File: src/rtl/popcount_sequencer.sv
`default_nettype none
// ============================================================================
// Module      : popcount_sequencer
// Description : Frame-level ones counter. Each accepted DATA_W-bit word is
//               scanned one nibble per clock through a shared 4-bit popcount
//               stage. Counts accumulate (saturating) until the word tagged
//               in_last has been scanned. The frame total is then offered on
//               a valid/ready output together with a sticky overflow flag.
// Revision    : 1.0 - initial release
// ============================================================================
module popcount_sequencer #(
    parameter int DATA_W = 32,
    parameter int CNT_W  = 16
) (
    input  logic              clk,
    input  logic              rst_n,
    input  logic              clear,
    input  logic              in_valid,
    output logic              in_ready,
    input  logic [DATA_W-1:0] in_data,
    input  logic              in_last,
    output logic              out_valid,
    input  logic              out_ready,
    output logic [CNT_W-1:0]  out_count,
    output logic              out_overflow
);

    localparam int NIB   = DATA_W / 4;
    localparam int IDX_W = (NIB > 1) ? $clog2(NIB) : 1;

    localparam logic [IDX_W-1:0] C_IDX_LAST = IDX_W'(NIB - 1);
    localparam logic [CNT_W-1:0] C_CNT_MAX  = {CNT_W{1'b1}};
    localparam logic [CNT_W:0]   C_SUM_MAX  = {1'b0, C_CNT_MAX};

    typedef enum logic [1:0] {
        S_IDLE = 2'd0,
        S_SCAN = 2'd1,
        S_DONE = 2'd2
    } state_t;

    state_t              r_state;
    logic [DATA_W-1:0]   r_word;
    logic                r_last;
    logic [IDX_W-1:0]    r_idx;
    logic [CNT_W-1:0]    r_acc;
    logic                r_ovf;
    logic                r_in_ready;
    logic                r_out_valid;

    logic [3:0]          w_nib;
    logic [2:0]          w_pop;
    logic [CNT_W:0]      w_sum;
    logic                w_sat;

    // Shared popcount stage: select the current nibble and count its ones,
    // then form the one-bit-wider sum so saturation can be detected.
    always_comb begin
        w_nib = r_word[{r_idx, 2'b00} +: 4];
        w_pop = 3'(w_nib[0]) + 3'(w_nib[1]) + 3'(w_nib[2]) + 3'(w_nib[3]);
        w_sum = {1'b0, r_acc} + {{(CNT_W - 2){1'b0}}, w_pop};
        w_sat = (w_sum > C_SUM_MAX);
    end

    // A word offered while clear is high must never be taken.
    assign in_ready     = r_in_ready & ~clear;
    assign out_valid    = r_out_valid;
    assign out_count    = r_acc;
    assign out_overflow = r_ovf;

    // Frame sequencer: accept word, scan its nibbles, present the frame total.
    always_ff @(posedge clk or negedge rst_n) begin
        if (!rst_n) begin
            r_state     <= S_IDLE;
            r_word      <= '0;
            r_last      <= 1'b0;
            r_idx       <= '0;
            r_acc       <= '0;
            r_ovf       <= 1'b0;
            r_in_ready  <= 1'b1;
            r_out_valid <= 1'b0;
        end else if (clear) begin
            // Abort wins over everything, including a same-cycle handshake.
            r_state     <= S_IDLE;
            r_idx       <= '0;
            r_acc       <= '0;
            r_ovf       <= 1'b0;
            r_in_ready  <= 1'b1;
            r_out_valid <= 1'b0;
        end else begin
            case (r_state)
                S_IDLE: begin
                    if (in_valid && in_ready) begin
                        r_word     <= in_data;
                        r_last     <= in_last;
                        r_idx      <= '0;
                        r_in_ready <= 1'b0;
                        r_state    <= S_SCAN;
                    end
                end
                S_SCAN: begin
                    if (w_sat) begin
                        r_acc <= C_CNT_MAX;
                        r_ovf <= 1'b1;
                    end else begin
                        r_acc <= w_sum[CNT_W-1:0];
                    end
                    if (r_idx == C_IDX_LAST) begin
                        r_idx <= '0;
                        if (r_last) begin
                            r_out_valid <= 1'b1;
                            r_state     <= S_DONE;
                        end else begin
                            r_in_ready  <= 1'b1;
                            r_state     <= S_IDLE;
                        end
                    end else begin
                        r_idx <= r_idx + 1'b1;
                    end
                end
                S_DONE: begin
                    if (out_ready) begin
                        r_acc       <= '0;
                        r_ovf       <= 1'b0;
                        r_out_valid <= 1'b0;
                        r_in_ready  <= 1'b1;
                        r_state     <= S_IDLE;
                    end
                end
                default: begin
                    r_state     <= S_IDLE;
                    r_in_ready  <= 1'b1;
                    r_out_valid <= 1'b0;
                end
            endcase
        end
    end

endmodule
`default_nettype wire

File: config.mk
export PLATFORM = ihp-sg13g2
export DESIGN_NAME = popcount_sequencer
export DESIGN_NICKNAME = d
export VERILOG_FILES = /design/src/rtl/popcount_sequencer.sv
export SDC_FILE = /design/constraint.sdc
export NUM_CORES = 1
export LEC_CHECK = 0
export BUFFER_PORTS_ARGS = -buffer_cell sg13g2_buf_2
export CAP_MARGIN = 20
export CORE_UTILIZATION = 30
export CTS_CLUSTER_DIAMETER = 200
export CTS_CLUSTER_SIZE = 8
export DETAILED_ROUTE_END_ITERATION = 10
export PLACE_DENSITY = 0.49
export SLEW_MARGIN = 0
export SYNTH_ARGS = -nofsm -noshare
export SYNTH_HDL_FRONTEND = slang
export SYNTH_SLANG_ARGS = --single-unit
File: constraint.sdc
create_clock -name clk -period 2.72 [get_ports clk]
set_clock_uncertainty 0.2 [all_clocks]
set_input_delay 0.272 -clock clk [delete_from_list [all_inputs] [get_ports clk]]
set_output_delay 0.272 -clock clk [all_outputs]
set_load 0.03 [all_outputs]
==> key figures, run 1 <==
Timing
  • Final Hold Viols: 0
  • Fmax achieved: 410 MHz
  • Relative slew slack: 0.805
  • Slew @ Worst Pin: 0.489 ns
  • Setup ws final: 0.282 ns
  • Max Slew Vio Count: 0
  • Number of max-fanout violations in the final report: 1
  • Final setup violation count: 0
  • Post-layout minimum cycle time: 2.44 ns
  • Setup TNS: 0 ns
  • Crit share post-route: 0.896
  • Unrepaired setup endpoints after global routing: false

Clock tree
  • CTS resizes: 0
  • CTS tree: built
  • Root Buffer: buf_4
  • Clock network latency to the later pin of the worst-skew pair: 0.33 ns
  • # H-tree levels: 4
  • Num CTS Buffers: 17
  • Clk sink count: 57
  • Worst-path clk slew: 0.03 ns
  • CTS max path bufs: 2

Routing
  • Initial DRT Pass Iterations: 4
  • WL Metal3: 4340 µm
  • Drt initial violations: 109
  • Total number of vias: 2298
  • Routed len/inst: 25.5 µm
  • Metal2 wire length: 5670 µm
  • Top layer in use: Metal5
  • Post-route ant nets: 0
  • # DRC: 0
  • Vias/cell: 5.83
  • WL final: 10100 µm
  • Metal4 wire len: 49 µm

Layout
  • Number of diodes: 0
  • Finished Core Util: 0.405
  • Ratio of cells with drive above 1 in the final layout: 0.221
  • Area delta synth->final: 29.6%
  • Final net count: 427

Setup path
  • CP cell instances: buf_2 > mux4_1 > mux2_2 > nand3_1 > a221oi_1 > a21oi_2 > nor4_2 > buf_1 > and3_1 > a21o_1
  • WP data arrival: 2.45 ns
  • Crit start category: flop
  • CP peak stage delay: 0.33 ns
  • WS Path Type: flop to flop
  • CP max FO: 8
  • Worst setup EP type: flop
  • Slowest-stage cell, CP: nor4_2
  • Worst path required time: 2.73 ns

Die
  • Initial Utilization: 0.313
  • Total Die Area: 0.0283 mm²
  • Die height: 168 µm
  • Ports: 57
  • Placement Rows: 34
  • Chip Width: 168 µm
  • Core Box Area: 0.0170 mm²
  • Tap Cells: 0

Global routing
  • First-pass GRT wire length: 16100 µm
  • Number of global-route vias before repair: 2529
  • Gr ovfl total: 0
  • Initial antenna violation count: 0
  • Pin count of the biggest net entering global routing: 17
  • Total GRT Usage: 0.0507

Yosys
  • Top post-synthesis cells by area: dfrbpq_1 (52%), mux2_1 (12%), mux4_1 (5.7%), o21ai_1 (4.1%), a21oi_1 (2.6%)
  • Synth top area share: 0.525
  • Yosys warns: 1
  • Avg Inst Size Synth: 20.0 µm²
  • Synth Instances: 266
  • Synth Cell Area: 0.00532 mm²
  • Sequential share of the synthesized area: 0.525
  • #FFs+latches synth: 57
  • Most frequently used flop master after synthesis: dfrbpq_1
  • Unique masters post-synth: 30
  • Largest area contributor in the netlist: dfrbpq_1
  • Syn Nets: 304

Power and ir drop
  • Peak supply drop: 0.00625 V
  • LEAKAGE: 677 nW
  • Power per cell area: 369 mW/mm²

Place
  • Final HPWL DP: 7600 µm
  • GPL Wtd Cong: 0.472
  • Place WS: 0.275 ns
  • PortBufs: 56

Outcome
  • Failing checks: max-fanout violations
  • Outcome: finished with violations

Worst hold path
  • Worst hold path type: primary input to flop

Run
  • Max-Cap Viols: 0
repair_timing:
action,CTS,global route
setup buffers,0,0
hold endpoints to repair,37,0
hold buffers,35,0
endpoints found under the setup margin,0,0
layout make-up:
type,instances,area (µm²)
inverter,14,76.2
sequential,57,2790
clock buffer,17,392
multi-input combinational,184,2310
clock inverter,7,38.1
fill,1059,10100
timing repair buffer,115,1290
critical path, delay by kind of cell (launching register included):
kind | cells | cell delay (ns)
and+or+nand+nor | 3 | 0.58
AOI/OAI and AO/OA | 3 | 0.52
muxes | 2 | 0.31
buffers and inverters | 2 | 0.40
DFF | 1 | 0.30
path summary, 6_finish.rpt:
| check | slack, ns | endpoint | from | cells after the start |
|---|---|---|---|---|
| setup / recovery | 0.28 | out_count[11]$_DFFE_PN0P_ | r_idx[2]$_DFFE_PN0P_ | 10 |
| hold / removal | 0.03 | r_in_ready$_DFFE_PN1P_ | in_valid | 5 |
| setup reg to reg | 0.28 | out_count[11]$_DFFE_PN0P_ | r_idx[2]$_DFFE_PN0P_ | 10 |
| hold reg to reg | 0.10 | out_count[5]$_DFFE_PN0P_ | out_count[5]$_DFFE_PN0P_ | 2 |
| max in group asynchronous | 1.30 | out_count[11]$_DFFE_PN0P_ | rst_n | 5 |
| min in group asynchronous | 0.32 | r_word[24]$_DFFE_PN0P_ | rst_n | 2 |
synth_stat cells (3+ instances only):
| cell type | instances |
|---|---|
| dfrbpq_1 | 57 |
| mux2_2 | 4 |
| a21o_1 | 10 |
| mux4_1 | 8 |
| nor4_1 | 3 |
| a21oi_1 | 15 |
| nor2_1 | 16 |
| nand3_1 | 10 |
| buf_1 | 8 |
| nand2_1 | 16 |
| nand4_1 | 5 |
| inv_1 | 14 |
| o21ai_1 | 24 |
| nor3_1 | 9 |
| and2_1 | 7 |
| xnor2_1 | 4 |
| nor2b_1 | 4 |
| mux2_1 | 34 |
stage by stage:
stage               cells  instance area [µm²]  total power, W  hold WS (ns)
finish                394                 6900         0.00255        0.0336
floorplan             266                 5320         0.00171        0.0937
global placement      335                 5900         0.00183        0.0907
global route          394                 6900         0.00267        0.0391
detailed placement    335                 5900         0.00184        0.0846
CTS                   394                 6900         0.00257        0.0299
cells by family (layout without fill, tap and decap cells):
kind of cell           after synthesis  in the layout  share of synthesized area
multiplexers                        46             46                      0.188
XOR/XNOR                             4              4                     0.0109
flip-flops                          57             57                      0.525
buffers and inverters               25            153                     0.0409
AND/OR/NAND/NOR                     80             80                      0.133
AO/OA/AOI/OAI                       54             54                      0.103
report_power, final:
| group | switching (W) | internal (W) |
|---|---|---|
| Combinational | 0.000191 | 0.000233 |
| Clock | 0.000247 | 0.000449 |
| Sequential | 0.0000699 | 0.00136 |
| Total | 0.000508 | 0.00204 |
cell usage in the layout, fill, tap and decap left out, types with 16 or more instances in the layout:
cell type      Yosys  final
buf_2              0     58
dfrbpq_1          57     57
dlygate4sd3_1      0     35
mux2_1            34     34
o21ai_1           24     24
inv_1             14     21
buf_1              8     19
buf_8              1     17
nor2_1            16     16
nand2_1           16     16
per-layer routing:
| metal | track usage | vias up |
|---|---|---|
| Metal5 | 0 | - |
| Metal4 | 0 | 2 |
| Metal3 | 0.0809 | 21 |
| Metal2 | 0.127 | 1010 |
| Metal1 | - | 1265 |
flip-flops by register name, summed over array words and instances (netlist names):
register      cells
out_count        16
r_state           2
out_overflow      1
r_in_ready        1
out_valid         1
r_word           32
r_last            1
r_idx             3
Power figures use the tool's default switching activity.
==> run 2, diff against run 1 <==
- CORE_ASPECT_RATIO: default -> 0.7
==> key figures, run 2 (synthesis gave the netlist of run 1 again) <==
Setup path
  • CP endpoint: out_count[8]$_DFFE_PN0P_
  • Bufs and invs on worst path: 1 (-1)
  • RR Startpoint: r_idx[2]$_DFFE_PN0P_
  • WP data arrival: 2.33 ns (-0.12 ns)
  • Worst path required time: 2.69 ns (-0.04 ns)
  • Critical path origin: r_idx[2]$_DFFE_PN0P_
  • Cells on worst reg2reg path: 9 (-1)
  • Crit path depth: 9 (-1)
  • Crit start category: flop
  • WS Path Type: flop to flop
  • Slowest-stage cell, CP: nor4_1
  • Flop2flop setup slack: 0.36 ns (+0.08 ns)
  • CP max FO: 8 (unchanged)
  • Worst setup EP type: flop
  • CP cell instances: buf_4 > mux4_1 > mux2_2 > nand3_1 > a221oi_1 > a21oi_2 > nor4_1 > nor2b_1 > o21ai_1
  • CP peak stage delay: 0.39 ns (+0.06 ns)
  • Kind of cell adding the most delay to the critical path: simple AND/OR/NAND/NOR gates
  • Reg-to-reg critical path endpoint: out_count[8]$_DFFE_PN0P_

Clock tree
  • Hold_buf cts: 34 (-2.9%)
  • Worst-path clk slew: 0.03 ns (about the same)
  • # H-tree levels: 4 (unchanged)
  • Root Buffer: buf_8
  • Num CTS Buffers: 17 (unchanged)
  • Setup bufs post-CTS: 0 (unchanged)
  • CTS resizes: 0 (unchanged)
  • Clock network latency to the later pin of the worst-skew pair: 0.29 ns (-0.04 ns)
  • Clk sink count: 57 (unchanged)
  • CTS tree: built
  • CTS max path bufs: 2 (unchanged)

Place
  • PortBufs: 56 (unchanged)
  • Final HPWL DP: 8080 µm (+6.4%)
  • DP Area: 0.00588 mm² (-0.34%)
  • GPL Wtd Cong: 0.472 (about the same)

Routing
  • WL Metal3: 5260 µm (+21%)
  • Drt initial violations: 88 (-19%)
  • Metal4 wire len: 37 µm (-24%)
  • Metal2 wire length: 5430 µm (-4.1%)
  • Top layer in use: Metal4
  • Total number of vias: 2370 (+3.1%)
  • Post-route ant nets: 0 (unchanged)
  • # DRC: 0 (unchanged)
  • Routed len/inst: 27.2 µm (+6.7%)
  • Vias/cell: 6.02 (+3.1%)
  • Initial DRT Pass Iterations: 4 (unchanged)
  • WL final: 10700 µm (+6.7%)

Layout
  • Finished Core Util: 0.415 (+0.00936)
  • Storage element area: 0.00279 mm² (unchanged)
  • Max reg flops: 32 (unchanged)
  • Number of diodes: 0 (unchanged)
  • Cell area after layout: 0.00722 mm² (+4.7%)
  • Largest Register: r_word
  • Ratio of cells with drive above 1 in the final layout: 0.211 (-0.0102)
  • Most frequent cells in the layout: dfrbpq_1 (57), buf_2 (56), mux2_1 (34), dlygate4sd3_1 (34)
  • Multi-input gate area: 0.00231 mm² (unchanged)
  • Fill count: 1058 (-0.094%)
  • Area delta synth->final: 35.7%
  • Final net count: 427 (unchanged)
  • Most common cell after layout, fill and taps aside: dfrbpq_1

Die
  • Placement Rows: 29 (-15%)
  • Chip Width: 194 µm (+15%)
  • Die height: 146 µm (-13%)
  • Core Box Area: 0.0174 mm² (+2.3%)
  • Ports: 57 (unchanged)
  • Initial Utilization: 0.306 (-0.00700)
  • Total Die Area: 0.0284 mm² (+0.52%)
  • Tap Cells: 0 (unchanged)

Power and ir drop
  • Power per cell area: 425 mW/mm² (+15%)
  • Pint: 0.00247 W (+21%)
  • Sw Pwr: 0.000595 W (+17%)
  • Sequential Power Share: 0.466 (-0.094)
  • Clk pwr share: 0.395 (+0.121)
  • Comb pwr share: 0.139 (-0.027)
  • Peak supply drop: 0.00761 V (+22%)
  • LEAKAGE: 691 nW (+2.0%)
  • Net Sw Frac: 0.194 (-0.00543)

Timing
  • Fmax achieved: 424 MHz (+3.3%)
  • Slew @ Worst Pin: 0.537 ns (+0.0482 ns)
  • Max Slew Vio Count: 0 (unchanged)
  • Min Hold Slack: 0.0490 ns (+0.0155 ns)
  • Setup TNS: 0 ns (unchanged)
  • Unrepaired setup endpoints after global routing: false
  • Final setup violation count: 0 (unchanged)
  • Number of max-fanout violations in the final report: 1 (unchanged)
  • Post-layout minimum cycle time: 2.36 ns (-0.0787 ns)
  • Crit share post-route: 0.867 (-0.0289)
  • Final Hold Viols: 0 (unchanged)
  • Relative slew slack: 0.786 (-0.0192)

Outcome
  • Failing checks: max-fanout violations
  • Outcome: finished with violations

Global routing
  • Initial antenna violation count: 0 (unchanged)
  • Gr ovfl total: 0 (unchanged)
  • Number of global-route vias before repair: 2654 (+4.9%)
  • Total GRT Usage: 0.0541 (+0.00345)
  • Pin count of the biggest net entering global routing: 17 (unchanged)
  • First-pass GRT wire length: 17300 µm (+7.5%)

Run
  • Max-Cap Viols: 0 (unchanged)

Worst hold path
  • Worst hold path type: primary input to asynchronous set/reset pin
run 2: changes by cell type in the layout (fill, tap and decap cells not counted), sizes merged:
cell	before	now
buf	97	98
dlygate4sd3	35	34
run 2: how the worst min path moves through the flow:
stage                                from                endpoint  slack [ns]  depth (start not counted)
global placement    out_valid$_DFFE_PN0P_   out_valid$_DFFE_PN0P_        0.08                          2
CTS                                 rst_n   r_word[1]$_DFFE_PN0P_        0.05                          1
floorplan              r_last$_DFFE_PN0P_  r_state[1]$_DFFE_PN0P_        0.09                          2
finish                              rst_n   r_word[1]$_DFFE_PN0P_        0.05                          1
global route                        rst_n   r_word[1]$_DFFE_PN0P_        0.06                          1
detailed placement  out_valid$_DFFE_PN0P_   out_valid$_DFFE_PN0P_        0.09                          2
run 2: metrics by stage:
stage          setup WS, ns  cells  total power, W
3_5_place_dp          0.307    336         0.00184
5_1_grt              0.0882    394         0.00319
6_report              0.361    394         0.00307
4_1_cts               0.347    394         0.00309
2_1_floorplan         0.720    266         0.00171
3_3_place_gp          0.424    336         0.00184
run 2: metal layers:
layer   vias to the layer above  GRT usage
Metal1                     1263          -
Metal2                     1087      0.121
Metal3                       20     0.0976
Metal4                        0          0
Metal5                        -          0
run 2: worst reg2reg max path: stages (launching register included):
cell and delay (ns):
dfrbpq_1 0.32, buf_4 0.21, mux4_1 0.16, mux2_2 0.13
nand3_1 0.11, a221oi_1 0.24, a21oi_2 0.19, nor4_1 0.39
nor2b_1 0.21, o21ai_1 0.08
run 2: power by group through the flow:
| stage | clock network, W | registers (W) | logic (W) |
|---|---|---|---|
| after global placement | 0 | 0.00145 | 0.000388 |
| final | 0.00121 | 0.00143 | 0.000425 |
| after detailed placement | 0 | 0.00144 | 0.000396 |
| after global routing | 0.00127 | 0.00145 | 0.000471 |
| after CTS | 0.00123 | 0.00143 | 0.000428 |
| after floorplan | 0 | 0.00142 | 0.000288 |
run 2: final cells by class:
| class | instances | share of cell area |
|---|---|---|
| Sequential cell | 57 | 0.387 |
| Multi-Input combinational cell | 184 | 0.320 |
| Timing Repair Buffer | 115 | 0.173 |
| Clock buffer | 17 | 0.104 |
| Inverter | 14 | 0.0106 |
| Clock inverter | 7 | 0.00528 |
==> run 3, diff against run 2 <==
- PLACE_DENSITY: 0.49 -> default
==> key figures, run 3 (synthesis gave the netlist of run 1 again) <==
Power and ir drop
  • Peak supply drop: 0.00629 V (-17%)
  • LEAKAGE: 700 nW (+1.3%)
  • Total Power: 0.00306 W (-0.23%)
  • Power per cell area: 425 mW/mm² (about the same)

Layout
  • Most common cell after layout, fill and taps aside: buf_2
  • Fill count: 1029 (-2.7%)
  • Finished Core Util: 0.413 (-0.00136)
  • Number of diodes: 0 (unchanged)
  • Most frequent cells in the layout: buf_2 (59), dfrbpq_1 (57), mux2_1 (34), dlygate4sd3_1 (34), o21ai_1 (24)
  • Area delta synth->final: 35.2%
  • Largest Register: r_word
  • Ratio of cells with drive above 1 in the final layout: 0.217 (+0.00673)
  • Max reg flops: 32 (unchanged)
  • Final net count: 424 (-0.70%)
  • Non-filler cells in the finished layout: 391 (-0.76%)

Timing
  • Post-layout minimum cycle time: 2.42 ns (+0.0636 ns)
  • Slew @ Worst Pin: 0.423 ns (-0.114 ns)
  • Final Hold Viols: 0 (unchanged)
  • Crit share post-route: 0.891 (+0.0234)
  • Fmax achieved: 413 MHz (-2.6%)
  • Max Slew Vio Count: 0 (unchanged)
  • Relative slew slack: 0.831 (+0.0454)
  • Number of max-fanout violations in the final report: 1 (unchanged)
  • Final setup violation count: 0 (unchanged)
  • Unrepaired setup endpoints after global routing: false
  • Setup TNS: 0 ns (unchanged)
  • Min Hold Slack: 0.0278 ns (-0.0213 ns)

Die
  • Ports: 57 (unchanged)
  • Chip Width: 194 µm (unchanged)
  • Tap Cells: 0 (unchanged)
  • Core Box Area: 0.0174 mm² (unchanged)
  • Placement Rows: 29 (unchanged)
  • Initial Utilization: 0.306 (unchanged)
  • Total Die Area: 0.0284 mm² (unchanged)
  • Die height: 146 µm (unchanged)

Routing
  • Total number of vias: 2347 (-0.97%)
  • Drt initial violations: 151 (+72%)
  • Post-route ant nets: 0 (unchanged)
  • # DRC: 0 (unchanged)
  • WL final: 10400 µm (-3.1%)
  • Routed len/inst: 26.6 µm (-2.4%)
  • Vias/cell: 6.00 (-0.21%)
  • Initial DRT Pass Iterations: 4 (unchanged)

Global routing
  • Number of global-route vias before repair: 2558 (-3.6%)
  • Pin count of the biggest net entering global routing: 17 (unchanged)
  • First-pass GRT wire length: 16300 µm (-5.9%)
  • Initial antenna violation count: 0 (unchanged)
  • Total GRT Usage: 0.0507 (-0.00345)
  • Gr ovfl total: 0 (unchanged)

Setup path
  • Worst setup EP type: flop
  • CP peak stage delay: 0.41 ns (+0.02 ns)
  • Slowest-stage cell, CP: nor4_1
  • Bufs and invs on worst path: 1 (unchanged)
  • Worst path required time: 2.70 ns (about the same)
  • Flop2flop setup slack: 0.30 ns (-0.06 ns)
  • Crit start category: flop
  • WS Path Type: flop to flop
  • WP data arrival: 2.40 ns (+0.07 ns)
  • CP max FO: 8 (unchanged)
  • Kind of cell adding the most delay to the critical path: simple AND/OR/NAND/NOR gates
  • CP cell instances: buf_2 > mux4_1 > mux2_2 > nand3_1 > a221oi_1 > a21oi_2 > nor4_1 > nor2b_1 > o21ai_1

Clock tree
  • Worst-path clk slew: 0.03 ns (about the same)
  • CTS max path bufs: 2 (unchanged)
  • Num CTS Buffers: 17 (unchanged)
  • CTS resizes: 0 (unchanged)
  • Clk sink count: 57 (unchanged)
  • Root Buffer: buf_8
  • CTS tree: built
  • Clock network latency to the later pin of the worst-skew pair: 0.30 ns (about the same)
  • # H-tree levels: 4 (unchanged)

Place
  • DP Cell Count: 333 (-0.89%)
  • GPL Wtd Cong: 0.491 (+4.0%)
  • Final HPWL DP: 7890 µm (-2.4%)
  • PortBufs: 56 (unchanged)

Outcome
  • Failing checks: max-fanout violations
  • Outcome: finished with violations

Worst hold path
  • Worst hold path type: primary input to asynchronous set/reset pin

Run
  • Max-Cap Viols: 0 (unchanged)
==> run 3: changes by cell type in the layout (fill, tap and decap cells not counted), sizes merged <==
cell  previous run  this run
buf             98        95
==> run 3: metal layers <==
| layer | vias up | track usage | routed length [µm] |
|---|---|---|---|
| Metal5 | - | 0 | 0 |
| Metal3 | 16 | 0.0883 | 4920 |
| Metal4 | 0 | 0 | 64 |
| Metal1 | 1255 | - | - |
| Metal2 | 1076 | 0.117 | 5420 |
==> run 3: path summary, 6_finish.rpt <==
check,endpoint,startpoint,cells after the start
worst max-delay path,out_count[8]$_DFFE_PN0P_,r_idx[2]$_DFFE_PN0P_,9
worst min-delay path,r_word[17]$_DFFE_PN0P_,rst_n,1
worst max register to register,out_count[8]$_DFFE_PN0P_,r_idx[2]$_DFFE_PN0P_,9
worst min register to register,out_count[5]$_DFFE_PN0P_,out_count[5]$_DFFE_PN0P_,2
max in group asynchronous,out_count[14]$_DFFE_PN0P_,rst_n,4
min in group clk,r_state[0]$_DFFE_PN0P_,in_valid,4
==> run 3: cell type report <==
cell class | instances | area [µm²] | share of cell area
multi-input combinational | 184 | 2310 | 0.321
clock buffer | 17 | 749 | 0.104
timing repair buffer | 112 | 1230 | 0.171
clock inverter | 7 | 38.1 | 0.00529
inverter | 14 | 76.2 | 0.0106
sequential | 57 | 2790 | 0.388
==> run 3: where the power goes <==
part	internal, W	switching, W
clock	0.000885	0.000320
combinational	0.000229	0.000195
sequential	0.00136	0.0000726
==> run 3: metrics by stage <==
stage	setup slack (ns)	cell area [µm²]
floorplan	0.720	5320
detailed placement	0.291	5860
global placement	0.377	5860
CTS	0.336	7200
finish	0.297	7200
global route	0.0917	7200
==> run 3: what timing repair did <==
action	in CTS	in global routing
setup buffers	0	0
endpoints found under the hold margin	34	0
hold buffers	34	0
